===== src/rtl/pwm_period_counter_slave.sv =====
// Purpose : slave PWM time-base; free-runs in UP/DOWN/UP_DOWN and reloads a clamped phase on master sync.
// Latency : one edge from accepted sync to loaded count; o_period_next is the same-cycle preview.
// Backpressure: none; i_en=0 freezes count state, and syncs arriving while frozen are dropped.
//
// Ports:
//   i_clk, i_reset        clock; asynchronous active-high reset
//   i_en                  count enable (cnt, dir and sync register hold when low)
//   i_mode                00 OFF, 01 UP, 10 DOWN, 11 UP_DOWN
//   i_period              terminal count value
//   i_phase, i_phase_dir  count and UP_DOWN direction loaded on an accepted sync
//   i_sync_in, i_sync_in_en   incoming sync pulse and its accept gate
//   i_sync_out_en         gate for o_sync
//   o_period              counter register
//   o_period_next         value the counter takes on the next enabled edge
//   o_sync                high while the counter sits at i_period (daisy-chain sync)
//   o_sync_event          one-cycle pulse: a sync was accepted on the last edge
//   o_phase_err           one-cycle pulse: the accepted sync disagreed with free-run count
module pwm_period_counter_slave #(
    parameter int WIDTH = 16
) (
    input  logic             i_clk,
    input  logic             i_reset,
    input  logic             i_en,
    input  logic [1:0]       i_mode,
    input  logic [WIDTH-1:0] i_period,
    input  logic [WIDTH-1:0] i_phase,
    input  logic             i_phase_dir,
    input  logic             i_sync_in,
    input  logic             i_sync_in_en,
    input  logic             i_sync_out_en,
    output logic [WIDTH-1:0] o_period,
    output logic [WIDTH-1:0] o_period_next,
    output logic             o_sync,
    output logic             o_sync_event,
    output logic             o_phase_err
);

    typedef enum logic [1:0] {
        MODE_OFF     = 2'b00,
        MODE_UP      = 2'b01,
        MODE_DOWN    = 2'b10,
        MODE_UP_DOWN = 2'b11
    } mode_e;

    localparam logic [WIDTH-1:0] ONE = WIDTH'(1);

    // dir encoding: 0 counting up, 1 counting down (only meaningful in UP_DOWN)
    logic [WIDTH-1:0] cnt;
    logic             dir;
    logic             r_sync;

    logic [WIDTH-1:0] nat;
    logic             dir_nat;
    logic [WIDTH-1:0] ld;
    logic             accept;
    mode_e            mode;

    assign mode   = mode_e'(i_mode);
    assign accept = i_en & i_sync_in & i_sync_in_en & (mode != MODE_OFF);

    // A phase beyond the period would park the counter outside its range; clamp it.
    assign ld = (i_phase > i_period) ? i_period : i_phase;

    // Free-running next count, as if no sync were present.
    always_comb begin
        nat     = cnt;
        dir_nat = dir;
        unique case (mode)
            MODE_OFF: begin
                nat     = cnt;
                dir_nat = dir;
            end
            MODE_UP: begin
                // >= so a counter stranded above a freshly shrunk period wraps at once
                nat = (cnt >= i_period) ? '0 : cnt + ONE;
            end
            MODE_DOWN: begin
                // a stranded counter above the period simply keeps decrementing
                nat = (cnt == '0) ? i_period : cnt - ONE;
            end
            MODE_UP_DOWN: begin
                if (i_period == '0) begin
                    nat = '0;
                end else if (!dir) begin
                    if (cnt >= i_period) begin
                        nat     = cnt - ONE;
                        dir_nat = 1'b1;
                    end else begin
                        nat = cnt + ONE;
                    end
                end else begin
                    if (cnt == '0) begin
                        nat     = ONE;
                        dir_nat = 1'b0;
                    end else begin
                        nat = cnt - ONE;
                    end
                end
            end
            default: begin
                nat     = cnt;
                dir_nat = dir;
            end
        endcase
    end

    // Sync wins over any wrap or turn-around on the same edge.
    assign o_period_next = accept ? ld : nat;

    always_ff @(posedge i_clk or posedge i_reset) begin
        if (i_reset) begin
            cnt    <= '0;
            dir    <= 1'b0;
            r_sync <= 1'b0;
        end else if (i_en) begin
            cnt    <= o_period_next;
            dir    <= accept ? i_phase_dir : dir_nat;
            r_sync <= (o_period_next == i_period);
        end
    end

    // Status pulses are sampled every edge so they always clear after one cycle,
    // even while counting is disabled.
    always_ff @(posedge i_clk or posedge i_reset) begin
        if (i_reset) begin
            o_sync_event <= 1'b0;
            o_phase_err  <= 1'b0;
        end else begin
            o_sync_event <= accept;
            o_phase_err  <= accept & (nat != ld);
        end
    end

    assign o_period = cnt;
    assign o_sync   = r_sync & i_sync_out_en;

endmodule


===== config.mk =====
export PLATFORM = asap7
export DESIGN_NAME = pwm_period_counter_slave
export DESIGN_NICKNAME = d
export VERILOG_FILES = /design/src/rtl/pwm_period_counter_slave.sv
export SDC_FILE = /design/constraint.sdc
export NUM_CORES = 1
export LEC_CHECK = 0
export ABC_AREA = 1
export BUFFER_PORTS_ARGS = -buffer_cell BUFx2_ASAP7_75t_R
export CELL_PAD_IN_SITES_DETAIL_PLACEMENT = 0
export CELL_PAD_IN_SITES_GLOBAL_PLACEMENT = 1
export CORE_MARGIN = 1.2
export CORE_UTILIZATION = 50
export CORNER = WC
export DETAILED_ROUTE_END_ITERATION = 6
export PLACE_DENSITY_LB_ADDON = 0.3
export SETUP_SLACK_MARGIN = 50.0
export SYNTH_ARGS = -nofsm -noshare
export SYNTH_HDL_FRONTEND = slang
export SYNTH_SLANG_ARGS = --single-unit

===== constraint.sdc =====
# times in ps, capacitances in fF
create_clock -name i_clk -period 1300 [get_ports i_clk]
set_clock_uncertainty 15 [all_clocks]
set_input_delay 65 -clock i_clk [delete_from_list [all_inputs] [get_ports i_clk]]
set_output_delay 65 -clock i_clk [all_outputs]
set_load 10 [all_outputs]

After elaboration in Yosys (flattened, before gate mapping)
Index checks and enable logic that the tools add are counted.
{ "totals": {"ff_bits": 20, "out_inout_bits": 35, "elab_cells": 41} }
{ "op_classes": {"n_addsub": 2, "bitwise": 5, "reduce_logical": 6, "magnitude_cmp": 2, "mux": 15, "eq_ne": 6} }
{ "op_table": {"columns": ["cell", "count"], "rows": [
  ["$mux 16", 8],
  ["$pmux 16 s4", 1],
  ["$logic_not 16->1", 2],
  ["$add 16x1->16 const B", 1],
  ["$eq 16x16->1", 1],
  ["$ge 16x16->1", 1],
  ["$gt 16x16->1", 1],
  ["$ne 16x16->1", 1],
  ["$sub 16x1->16 const B", 1],
  ["$mux 1", 6],
  ["$and 1x1->1", 5],
  ["$eq 2x2->1 const B", 2],
  ["$reduce_bool 2->1", 2],
  ["$reduce_and 3->1", 1],
  ["$eq 2x1->1 const B", 1],
  ["$logic_not 2->1", 1],
  ["$ne 2x2->1 const B", 1]
]} }

Longest topological paths before layout
Gate-level depths: netlist of run 1.
{ "logic_depth": {"depth_word": 7, "ltp_mapped": 20, "depth_no_buf": 18} }

Worst setup path before layout of run 1
No wires, ideal clock.
{ "synth_path": {"kind": "flip-flop to flip-flop", "start": "register cnt[3], in the netlist o_period[3]", "end": "register cnt[15], in the netlist o_period[15]", "path_slack_ps": 582.4, "synth_period_minus_slack_ps": 717.6, "arrival_ps": 667.0, "path_stages_with_launch": 15, "cell_sequence": "DFFASRHQNx1 -> BUFx4f -> INVx1 -> AOI22x1 -> NAND2x1 -> AOI21x1 -> OAI21x1 -> BUFx3 -> BUFx3 -> OA21x2 -> NOR2x1 -> AOI21x1 -> OAI21x1 -> NAND2x1 -> AO21x1"} }
{ "synth_between": {"elab_chain_len": 6, "elab_cells_between_ends": 12} }
{ "synth_lines": {"columns": ["element", "line", "rtl"], "rows": [
  ["start: declaration", "48", "logic [WIDTH-1:0] cnt;"],
  ["start signal: assignment", "116", "cnt <= o_period_next;"],
  ["$add 16x1->16 (tied with other cells)", "75, 89", null],
  ["$mux 16, on equally long branches", "85, 92", null],
  ["$mux 16", "84", "end else if (!dir) begin"],
  ["$mux 16", "82", "if (i_period == '0) begin"],
  ["$pmux 16 s4 *", "68", "unique case (mode)"],
  ["$mux 16 *", "108", "assign o_period_next = accept ? ld : nat;"],
  ["named net o_period_next[15]", "32", "output logic [WIDTH-1:0] o_period_next,"]
]} }
The timed path passes the listed nets; every way through them passes the cells marked *.
A chain may end at the register's enable or synchronous reset.

Worst setup path in the final report of run 1
{ "layout_path": {"start": "register cnt[1], in the netlist o_period[1]", "end": "output port o_period_next[3]"} }
{ "layout_between": {"elab_chain_len": 6, "elab_cells_between_ends": 12} }
{ "layout_lines": {"columns": ["element", "line"], "rows": [
  ["$add 16x1->16 (tied with other cells)", "75, 89"],
  ["$mux 16, on equally long branches", "85, 92"],
  ["$mux 16", "84"],
  ["$mux 16", "82"],
  ["$pmux 16 s4 *", "68"],
  ["$mux 16 *", "108"],
  ["end: declaration", "32"]
]} }
Mark *: on every way between the ends. The rest lies on a longest branch, timed or not.

==> summary.md, run 1 <==
| Metric | Value |
|---|---|
| Via count | `6914` |
| Async SR Flop Fraction | `100%` |
| Setup crit end kind | `primary output` |
| Status | `completed` |
| Placed cell count | `997` |
| Die width | `15.7 um` |
| First-pass GRT wire length | `3300 um` |
| Routed len/inst | `2.15 um` |
| Initial Util | `51.5%` |
| CTS buffer count | `3` |
| Die H | `15.7 um` |
| Register area | `7.58 um2` |
| Die footprint | `245 um2` |
| Starting DRT DRC Count | `68` |
| Clock Tree Buf Depth | `2` |
| Final hold violation count | `0` |
| Row count | `48` |
| PortBufs | `75` |
| Synthesized flop and latch total | `20` |
| Nets | `947` |
| Lkg Pwr | `928 nW` |
| Dominant synthesized flop cell | `DFFASRHQNx1` |
| CTS tree | `done` |
| Detailed placement HPWL | `1780 um` |
| Vias per cell | `6.91` |
| Wire length on M2 | `920 um` |
| Skew-Pair Late Insertion Delay | `80 ps` |
| RSZ-0062 raised after global routing | `false` |
| Power Density | `2800 mW/mm2` |
| Final std cells w/o fill | `1001` |
| H-Tree Depth | `1` |
| Share of cells above drive strength 1 | `24.9%` |
| Cts hold-fix bufs | `0` |
| Synth Instances | `850` |
| Core area | `171 um2` |
| GRT Total Usage | `10.7%` |
| Worst hold path class | `in2reg` |
| Area Growth Syn to Fin | `6.09%` |
| Post-route ant nets | `0` |
| Yosys cell types | `38` |
| Final min period | `980 ps` |
| I/O pin count | `76` |
| Post-CTS sizing | `0` |
| Ant diodes | `0` |
| Fmax achieved | `1020 MHz` |
| M4 WL | `220 um` |
| Peak supply drop | `666 uV` |
| Critical path data arrival time | `900 ps` |
| Clk slew on worst S/H paths | `43 ps` |
| Post-synthesis area per instance | `0.103 um2` |
| Area of the multi-input gates | `69.6 um2` |
| Period utilization | `75.4%` |
| CP Launch Type | `flop` |
| Most frequent cells in the layout | `NAND2x1, NOR2x1, INVx1, AOI21x1, BUFx2` |
| Max Cap Viol | `0` |
| DRT Pass-1 Iters | `4` |
| Routability cong. | `0.620` |
| Yosys warnings | `1` |
| Vias in the first global route | `6110` |
| M3 WL | `964 um` |
| Residual DRC | `0` |
| Clk sink count | `20` |
| Worst Tran Pin Value | `248 ps` |
| Final setup viols | `0` |
| Synth top area cells | `NAND2x1, NOR2x1, AOI21x1` |
| Slew Viols, Final | `0` |
| Most common cell after layout, fill and taps aside | `NAND2x1` |
| GRT Residual Overflow | `0` |
| Worst Path Required | `1220 ps` |
| Synth top area share | `14.0%` |
| Post-Route WL | `2160 um` |
| Worst slew margin | `22.4%` |
| Root buffer cell | `BUFx4` |
| Critical path class | `reg2out` |
| Cell area after synthesis | `87.9 um2` |
| Fillers | `1042` |
| Register area share after synthesis | `8.62%` |
| Post-CTS Setup Inserts | `0` |
| Crit-path max FO | `20` |
| Setup TNS | `0 ps` |
| Largest net degree at the start of global routing | `31` |
| Yosys top cell by area | `NAND2x1` |
Yosys cell counts, types with 4 or more instances:
master	n
XNOR2x2	10
NOR2x1	132
INVx1	122
BUFx2	25
AO21x1	35
BUFx6f	4
AOI21x1	92
INVx2	9
NAND2x2	6
BUFx3	18
AND3x1	5
OAI21x1	73
DFFASRHQNx1	20
MAJx2	8
NAND3x1	24
NAND2x1	141
XOR2x2	48
OR4x1	4
AND2x2	34
OA21x2	5
OR2x2	9
routing by layer:
metal  track usage (%)  up-vias  part of all wire (%)
M5                1.87        0                   2.3
M3                20.0      361                    45
M1                   -     2730                     -
M6                   0        0                     0
M2                27.7     3773                    43
M7                   0        -                     0
M4                2.02       50                    10
critical path: stages, from the launching register on:
cell and delay [ps]:
DFFASRHQNx1 147, NAND2x2 61, NOR3x2 48, NAND3x2 49
NOR3x2 64, NAND2x2 106, INVx2 91, NAND2x1 37
AOI21x1 19, INVx1 27, AND2x2 41, NAND3x1 22
NAND2x1 26, INVx1 18, BUFx2 56
sequential cells by signal, summed over array words and instances, names as in the netlist:
signal        flops
o_period         16
o_sync_event      1
o_phase_err       1
r_sync            1
dir               1
power by group:
part           total, mW  internal [mW]  switching [mW]  leakage [nW]
Sequential        0.0318         0.0177          0.0140          43.2
Clock            0.00955        0.00355         0.00599          6.01
Combinational      0.220         0.0795           0.140           879
logic make-up (layout without fill, tap and decap cells):
kind of cell / Yosys count / in the layout / share of synthesized area, %
simple gates: 367 / 367 / 40.1
xor+xnor: 59 / 59 / 10.8
buf+inv: 183 / 219 / 12.2
flops: 20 / 20 / 8.62
compound gates: 212 / 212 / 27.1
other cells: 1 / 20 / 0.0498
fa+ha+maj: 8 / 8 / 1.19
per-stage QoR:
| step | worst slack (ps) | hold WS (ps) | power [mW] | area, um2 | utilization [%] |
|---|---|---|---|---|---|
| finish | 320 | 3.47 | 0.261 | 93.3 | 54.6 |
| global route | 288 | 3.75 | 0.272 | 93.3 | 54.6 |
| CTS | 325 | 3.47 | 0.262 | 93.3 | 54.6 |
| detailed placement | 423 | 97.1 | 0.252 | 92.9 | 54.4 |
| global placement | 434 | 97.8 | 0.252 | 92.9 | 54.4 |
| floorplan | 582 | 69.6 | 0.227 | 88.7 | - |
path summary, 6_finish.rpt:
kind	startpoint	end	slack [ps]	cells past startpoint
max	o_period[1]$_DFFE_PP0P_	o_period_next[3]	320	14
min in group asynchronous	i_reset	o_period[15]$_DFFE_PP0P_	26	3
min	i_phase_dir	dir$_DFFE_PP0P_	3	2
max reg2reg	o_period[1]$_DFFE_PP0P_	r_sync$_DFFE_PP0P_	421	17
max in group asynchronous	i_reset	o_period[6]$_DFFE_PP0P_	1199	3
min reg2reg	r_sync$_DFFE_PP0P_	r_sync$_DFFE_PP0P_	100	2
area by class of cell:
class | count | area share, %
Tie cell | 20 | 0.938
Inverter | 132 | 6.41
Multi-Input combinational cell | 646 | 74.6
Tap cell | 96 | 3.00
Clock buffer | 3 | 0.328
Timing Repair Buffer | 83 | 6.49
Clock inverter | 1 | 0.0782
Sequential cell | 20 | 8.13
Power figures use the tool's default switching activity.
==> run 2: changes to the inputs <==
- CORE_UTILIZATION: 50 -> 46
- clock period: 1300 -> 930 ps (I/O delays scaled with it)
==> summary.md, run 2 (synthesized netlist as in run 1, its figures left out) <==
| Metric | Value |
|---|---|
| Die footprint | `263 um2` |
| CP Launch Type | `flop` |
| Final min period | `838 ps` |
| Number of flip-flops under the largest register name | `16` |
| Final hold violation count | `0` |
| Share of cells above drive strength 1 | `27.7%` |
| Final WS setup | `92.4 ps` |
| Placed cell count | `1016` |
| H-Tree Depth | `1` |
| Max Cap Viol | `0` |
| Crit-path cells | `NAND2x2 -> NOR3x2 -> NAND3x2 -> NOR3x2 -> NAND2x2 -> BUFx4f -> NAND2x1 -> AND2x2 -> INVx1 -> NAND2x1 -> NAND3x1 -> NAND2x1 -> INVx1 -> BUFx2` |
| Peak supply drop | `1060 uV` |
| Ant diodes | `0` |
| DRT Pass-1 Iters | `3` |
| Flop pwr share | `8.9%` |
| Most frequent cells in the layout | `NAND2x1, NOR2x1, INVx1, BUFx2, AOI21x1` |
| Clock share of power | `4.1%` |
| Setup TNS | `0 ps` |
| RSZ-0062 raised after global routing | `false` |
| Root buffer cell | `BUFx4` |
| Detailed placement HPWL | `1840 um` |
| Critical Path Stages | `14` |
| DP Area | `94.3 um2` |
| Slew Viols, Final | `0` |
| Switching power total | `228 uW` |
| Skew-Pair Late Insertion Delay | `81 ps` |
| Worst Path Required | `869 ps` |
| Via count | `7141` |
| Routed len/inst | `2.15 um` |
| Final hold slack | `7.16 ps` |
| First-pass GRT wire length | `3380 um` |
| Vias per cell | `6.87` |
| Layout Utilization | `51.9%` |
| I/O pin count | `76` |
| Sw frac | `59.9%` |
| CP bufs+invs | `4` |
| Combinational fraction of design power | `87.0%` |
| GRT Residual Overflow | `0` |
| Die width | `16.2 um` |
| Worst slew margin | `43.2%` |
| Final instance area | `96.4 um2` |
| Cell-internal power | `152 uW` |
| Lkg Pwr | `986 nW` |
| Post-route ant nets | `0` |
| Core area | `186 um2` |
| PortBufs | `75` |
| Fillers | `1170` |
| CTS buffer count | `3` |
| Total power | `380 uW` |
| CTS tree | `done` |
| Starting DRT DRC Count | `105` |
| Most common cell after layout, fill and taps aside | `NAND2x1` |
| Setup crit end kind | `primary output` |
| Row count | `50` |
| Period utilization | `90.1%` |
| Flop2flop setup slack | `185 ps` |
| Clock Tree Buf Depth | `2` |
| Slowest-stage cell, CP | `DFFASRHQNx1` |
| CP most frequent cell | `NAND2x1` |
| Critical path class | `reg2out` |
| Delay of the slowest critical-path stage | `118 ps` |
| Power Density | `3950 mW/mm2` |
| M3 WL | `992 um` |
| Cell family with most CP delay | `simple AND/OR/NAND/NOR gates` |
| Residual DRC | `0` |
| Status | `completed` |
| Die H | `16.2 um` |
| Largest net degree at the start of global routing | `23` |
| Area Growth Syn to Fin | `9.67%` |
| R2r endpoint | `r_sync$_DFFE_PP0P_` |
| Final setup viols | `0` |
| Initial Util | `47.3%` |
| Critical path data arrival time | `776 ps` |
| GRT Total Usage | `10.1%` |
| Wire length on M2 | `979 um` |
| Final std cells w/o fill | `1040` |
| Pre-CTS worst setup slack | `118 ps` |
| Crit-path max FO | `13` |
| Clk slew on worst S/H paths | `45 ps` |
| Post-Route WL | `2230 um` |
| Worst R2R Path Depth | `17` |
| Vias in the first global route | `6221` |
| Worst Tran Pin Value | `182 ps` |
| Clk sink count | `20` |
| Routability cong. | `0.591` |
| Nets | `982` |
| Worst hold path class | `in2async` |
| Fmax achieved | `1190 MHz` |
| M4 WL | `221 um` |
| FF-to-FF Start | `o_period[0]$_DFFE_PP0P_` |
[run 2: routing by layer]
metal	GRT usage, %	share of wire (%)
M2	27.1	44
M3	18.8	44
M4	1.68	9.9
M5	1.56	1.7
M6	0	0
M7	0	0
[run 2: cell type report]
cell class	count	area, um2	share of cell area [%]
multi-input combinational	646	69.6	72.2
timing repair buffer	118	8.98	9.31
tie	20	0.875	0.907
sequential	20	7.58	7.86
clock buffer	4	0.481	0.499
inverter	132	5.98	6.20
tap	100	2.92	3.02
[run 2: worst min-delay path, stage by stage]
cell	delay, ps
BUFx2	23
INVx1	10
BUFx2	80
[run 2: worst max-delay path by stage]
stage / startpoint / endpoint / slack (ps)
after floorplan: o_period[3]$_DFFE_PP0P_ / o_period[15]$_DFFE_PP0P_ / 212
after global placement: o_period[2]$_DFFE_PP0P_ / r_sync$_DFFE_PP0P_ / 130
after detailed placement: o_period[2]$_DFFE_PP0P_ / r_sync$_DFFE_PP0P_ / 118
after CTS: o_period[0]$_DFFE_PP0P_ / o_period_next[12] / 50
after global routing: o_period[1]$_DFFE_PP0P_ / o_period_next[13] / 66
final: o_period[0]$_DFFE_PP0P_ / o_period_next[7] / 92
[run 2: what timing repair did]
action                                  in CTS  in global routing
pin swaps                                    0                  2
resized for setup                            1                  1
setup buffers                                2                 17
hold endpoints to repair                     1                  0
hold buffers                                 1                  0
endpoints found under the setup margin       8                 11
[run 2: power by group through the flow]
stage | logic (mW) | registers, mW | clock network (mW)
final | 0.331 | 0.0338 | 0.0157
after global routing | 0.344 | 0.0342 | 0.0164
after CTS | 0.322 | 0.0360 | 0.0156
after detailed placement | 0.319 | 0.0369 | 0
after global placement | 0.320 | 0.0367 | 0
after floorplan | 0.288 | 0.0284 | 0
==> run 3: changes to the inputs <==
- PLACE_DENSITY_LB_ADDON: 0.3 -> 0.1
==> summary.md, run 3 (synthesized netlist as in run 1, its figures left out) <==
| Metric | Value |
|---|---|
| Worst setup path endpoint | `o_period_next[7]` |
| Period utilization | `90.9%` |
| I/O pin count | `76` |
| DP Area | `93.8 um2` |
| Final setup viols | `0` |
| R2r endpoint | `o_phase_err$_DFF_PP0_` |
| Initial Util | `47.3%` |
| Worst R2R Path Depth | `16` |
| Power Density | `3970 mW/mm2` |
| Starting DRT DRC Count | `80` |
| CTS buffer count | `3` |
| Clk sink count | `20` |
| Setup crit end kind | `primary output` |
| Fillers | `1134` |
| Post-Route WL | `2400 um` |
| DRT Pass-1 Iters | `4` |
| Max Cap Viol | `0` |
| Number of flip-flops under the largest register name | `16` |
| Final hold violation count | `0` |
| Via count | `7300` |
| Die H | `16.2 um` |
| First-pass GRT wire length | `3600 um` |
| CP Launch Point | `o_period[0]$_DFFE_PP0P_` |
| Most frequent cells in the layout | `NAND2x1, NOR2x1, INVx1, BUFx2, AOI21x1` |
| Final std cells w/o fill | `1047` |
| Routed len/inst | `2.29 um` |
| Detailed placement HPWL | `1950 um` |
| Critical path data arrival time | `784 ps` |
| Status | `completed` |
| Ant diodes | `0` |
| CTS tree | `done` |
| Lkg Pwr | `989 nW` |
| Worst hold path class | `in2async` |
| GRT Residual Overflow | `0` |
| Critical path class | `reg2out` |
| FF-to-FF Start | `o_period[0]$_DFFE_PP0P_` |
| CP Launch Type | `flop` |
| Share of cells above drive strength 1 | `28.2%` |
| Post-route ant nets | `0` |
| Row count | `50` |
| Peak supply drop | `998 uV` |
| Total power | `385 uW` |
| Layout Utilization | `52.1%` |
| Vias in the first global route | `6534` |
| Area Growth Syn to Fin | `10.1%` |
| Most common cell after layout, fill and taps aside | `NAND2x1` |
| Root buffer cell | `BUFx4` |
| Final instance area | `96.8 um2` |
| Setup TNS | `0 ps` |
| Largest net degree at the start of global routing | `28` |
| RSZ-0062 raised after global routing | `false` |
| Fmax achieved | `1180 MHz` |
| Residual DRC | `0` |
| Final min period | `846 ps` |
| Worst Tran Pin Value | `238 ps` |
| Clk slew on worst S/H paths | `43 ps` |
| Clock Tree Buf Depth | `2` |
| Skew-Pair Late Insertion Delay | `80 ps` |
| GRT Total Usage | `10.9%` |
| Routability cong. | `0.600` |
| Nets | `989` |
| H-Tree Depth | `1` |
| PortBufs | `75` |
| Vias per cell | `6.97` |
| Worst slew margin | `25.6%` |
| Worst Path Required | `869 ps` |
| Slew Viols, Final | `0` |
| Die width | `16.2 um` |
| Core area | `186 um2` |
| Die footprint | `263 um2` |
| Flop2flop setup slack | `167 ps` |
| Placed cell count | `1012` |
| Crit-path max FO | `8` |
## run 3: changes by cell type in the layout (fill, tap and decap cells not counted), sizes merged
cell  delta
BUF      +7
## run 3: where the power goes
group | total (mW) | switching [mW] | internal, mW | leakage, nW
registers | 0.0340 | 0.00923 | 0.0247 | 43.2
clock network | 0.0154 | 0.00801 | 0.00741 | 8.25
logic | 0.335 | 0.212 | 0.122 | 938
total | 0.385 | 0.230 | 0.154 | 989
## run 3: layout make-up
| type | count | area (um2) | share of cell area (%) |
|---|---|---|---|
| Multi-Input combinational cell | 646 | 69.6 | 71.9 |
| Tie cell | 20 | 0.875 | 0.903 |
| Sequential cell | 20 | 7.58 | 7.83 |
| Inverter | 132 | 5.98 | 6.17 |
| Timing Repair Buffer | 125 | 9.39 | 9.70 |
| Tap cell | 100 | 2.92 | 3.01 |
| Clock buffer | 4 | 0.481 | 0.497 |
## run 3: worst max-delay path, stage by stage (launching register included)
cell	delay, ps
DFFASRHQNx1	118
NAND2x2	52
NOR3x2	44
NAND3x2	48
NOR3x2	57
NAND2x2	56
BUFx2	63
NAND2x1	33
AND2x2	42
INVx1	18
NAND2x1	27
NAND3x1	36
NAND2x1	23
INVx1	22
BUFx2	61
## run 3: how the worst min path moves through the flow
stage	startpoint	endpoint	slack, ps	cells after the start
after detailed placement	i_phase_dir	dir$_DFFE_PP0P_	80	2
final	i_reset	o_period[15]$_DFFE_PP0P_	9	3
after global placement	i_phase_dir	dir$_DFFE_PP0P_	78	2
after CTS	i_reset	o_period[13]$_DFFE_PP0P_	6	3
after floorplan	i_phase_dir	dir$_DFFE_PP0P_	51	1
after global routing	i_reset	o_period[15]$_DFFE_PP0P_	10	3
## run 3: metrics by stage
step | hold slack [ps] | worst slack [ps]
floorplan | 51.1 | 212
global placement | 78.5 | 125
detailed placement | 79.8 | 108
CTS | 5.96 | 53.7
global route | 9.57 | 57.5
finish | 8.62 | 84.2
## run 3: repair_timing
action,in CTS,in global routing
setup buffers,2,28
pin swaps,0,3
endpoints found under the setup margin,10,13
hold buffers,1,0
hold endpoints to repair,1,0
resized for setup,0,1
## run 3: routing by layer
metal  up-vias  share of wire, %  GRT usage, %  wire length (um)
M7           -                 0             0                 0
M4          49               9.8          2.02               236
M2        4006                42          27.9              1010
M5           0               2.6          2.04                63
M1        2812                 -             -                 -
M3         433                45          20.7              1090
M6           0                 0             0                 0
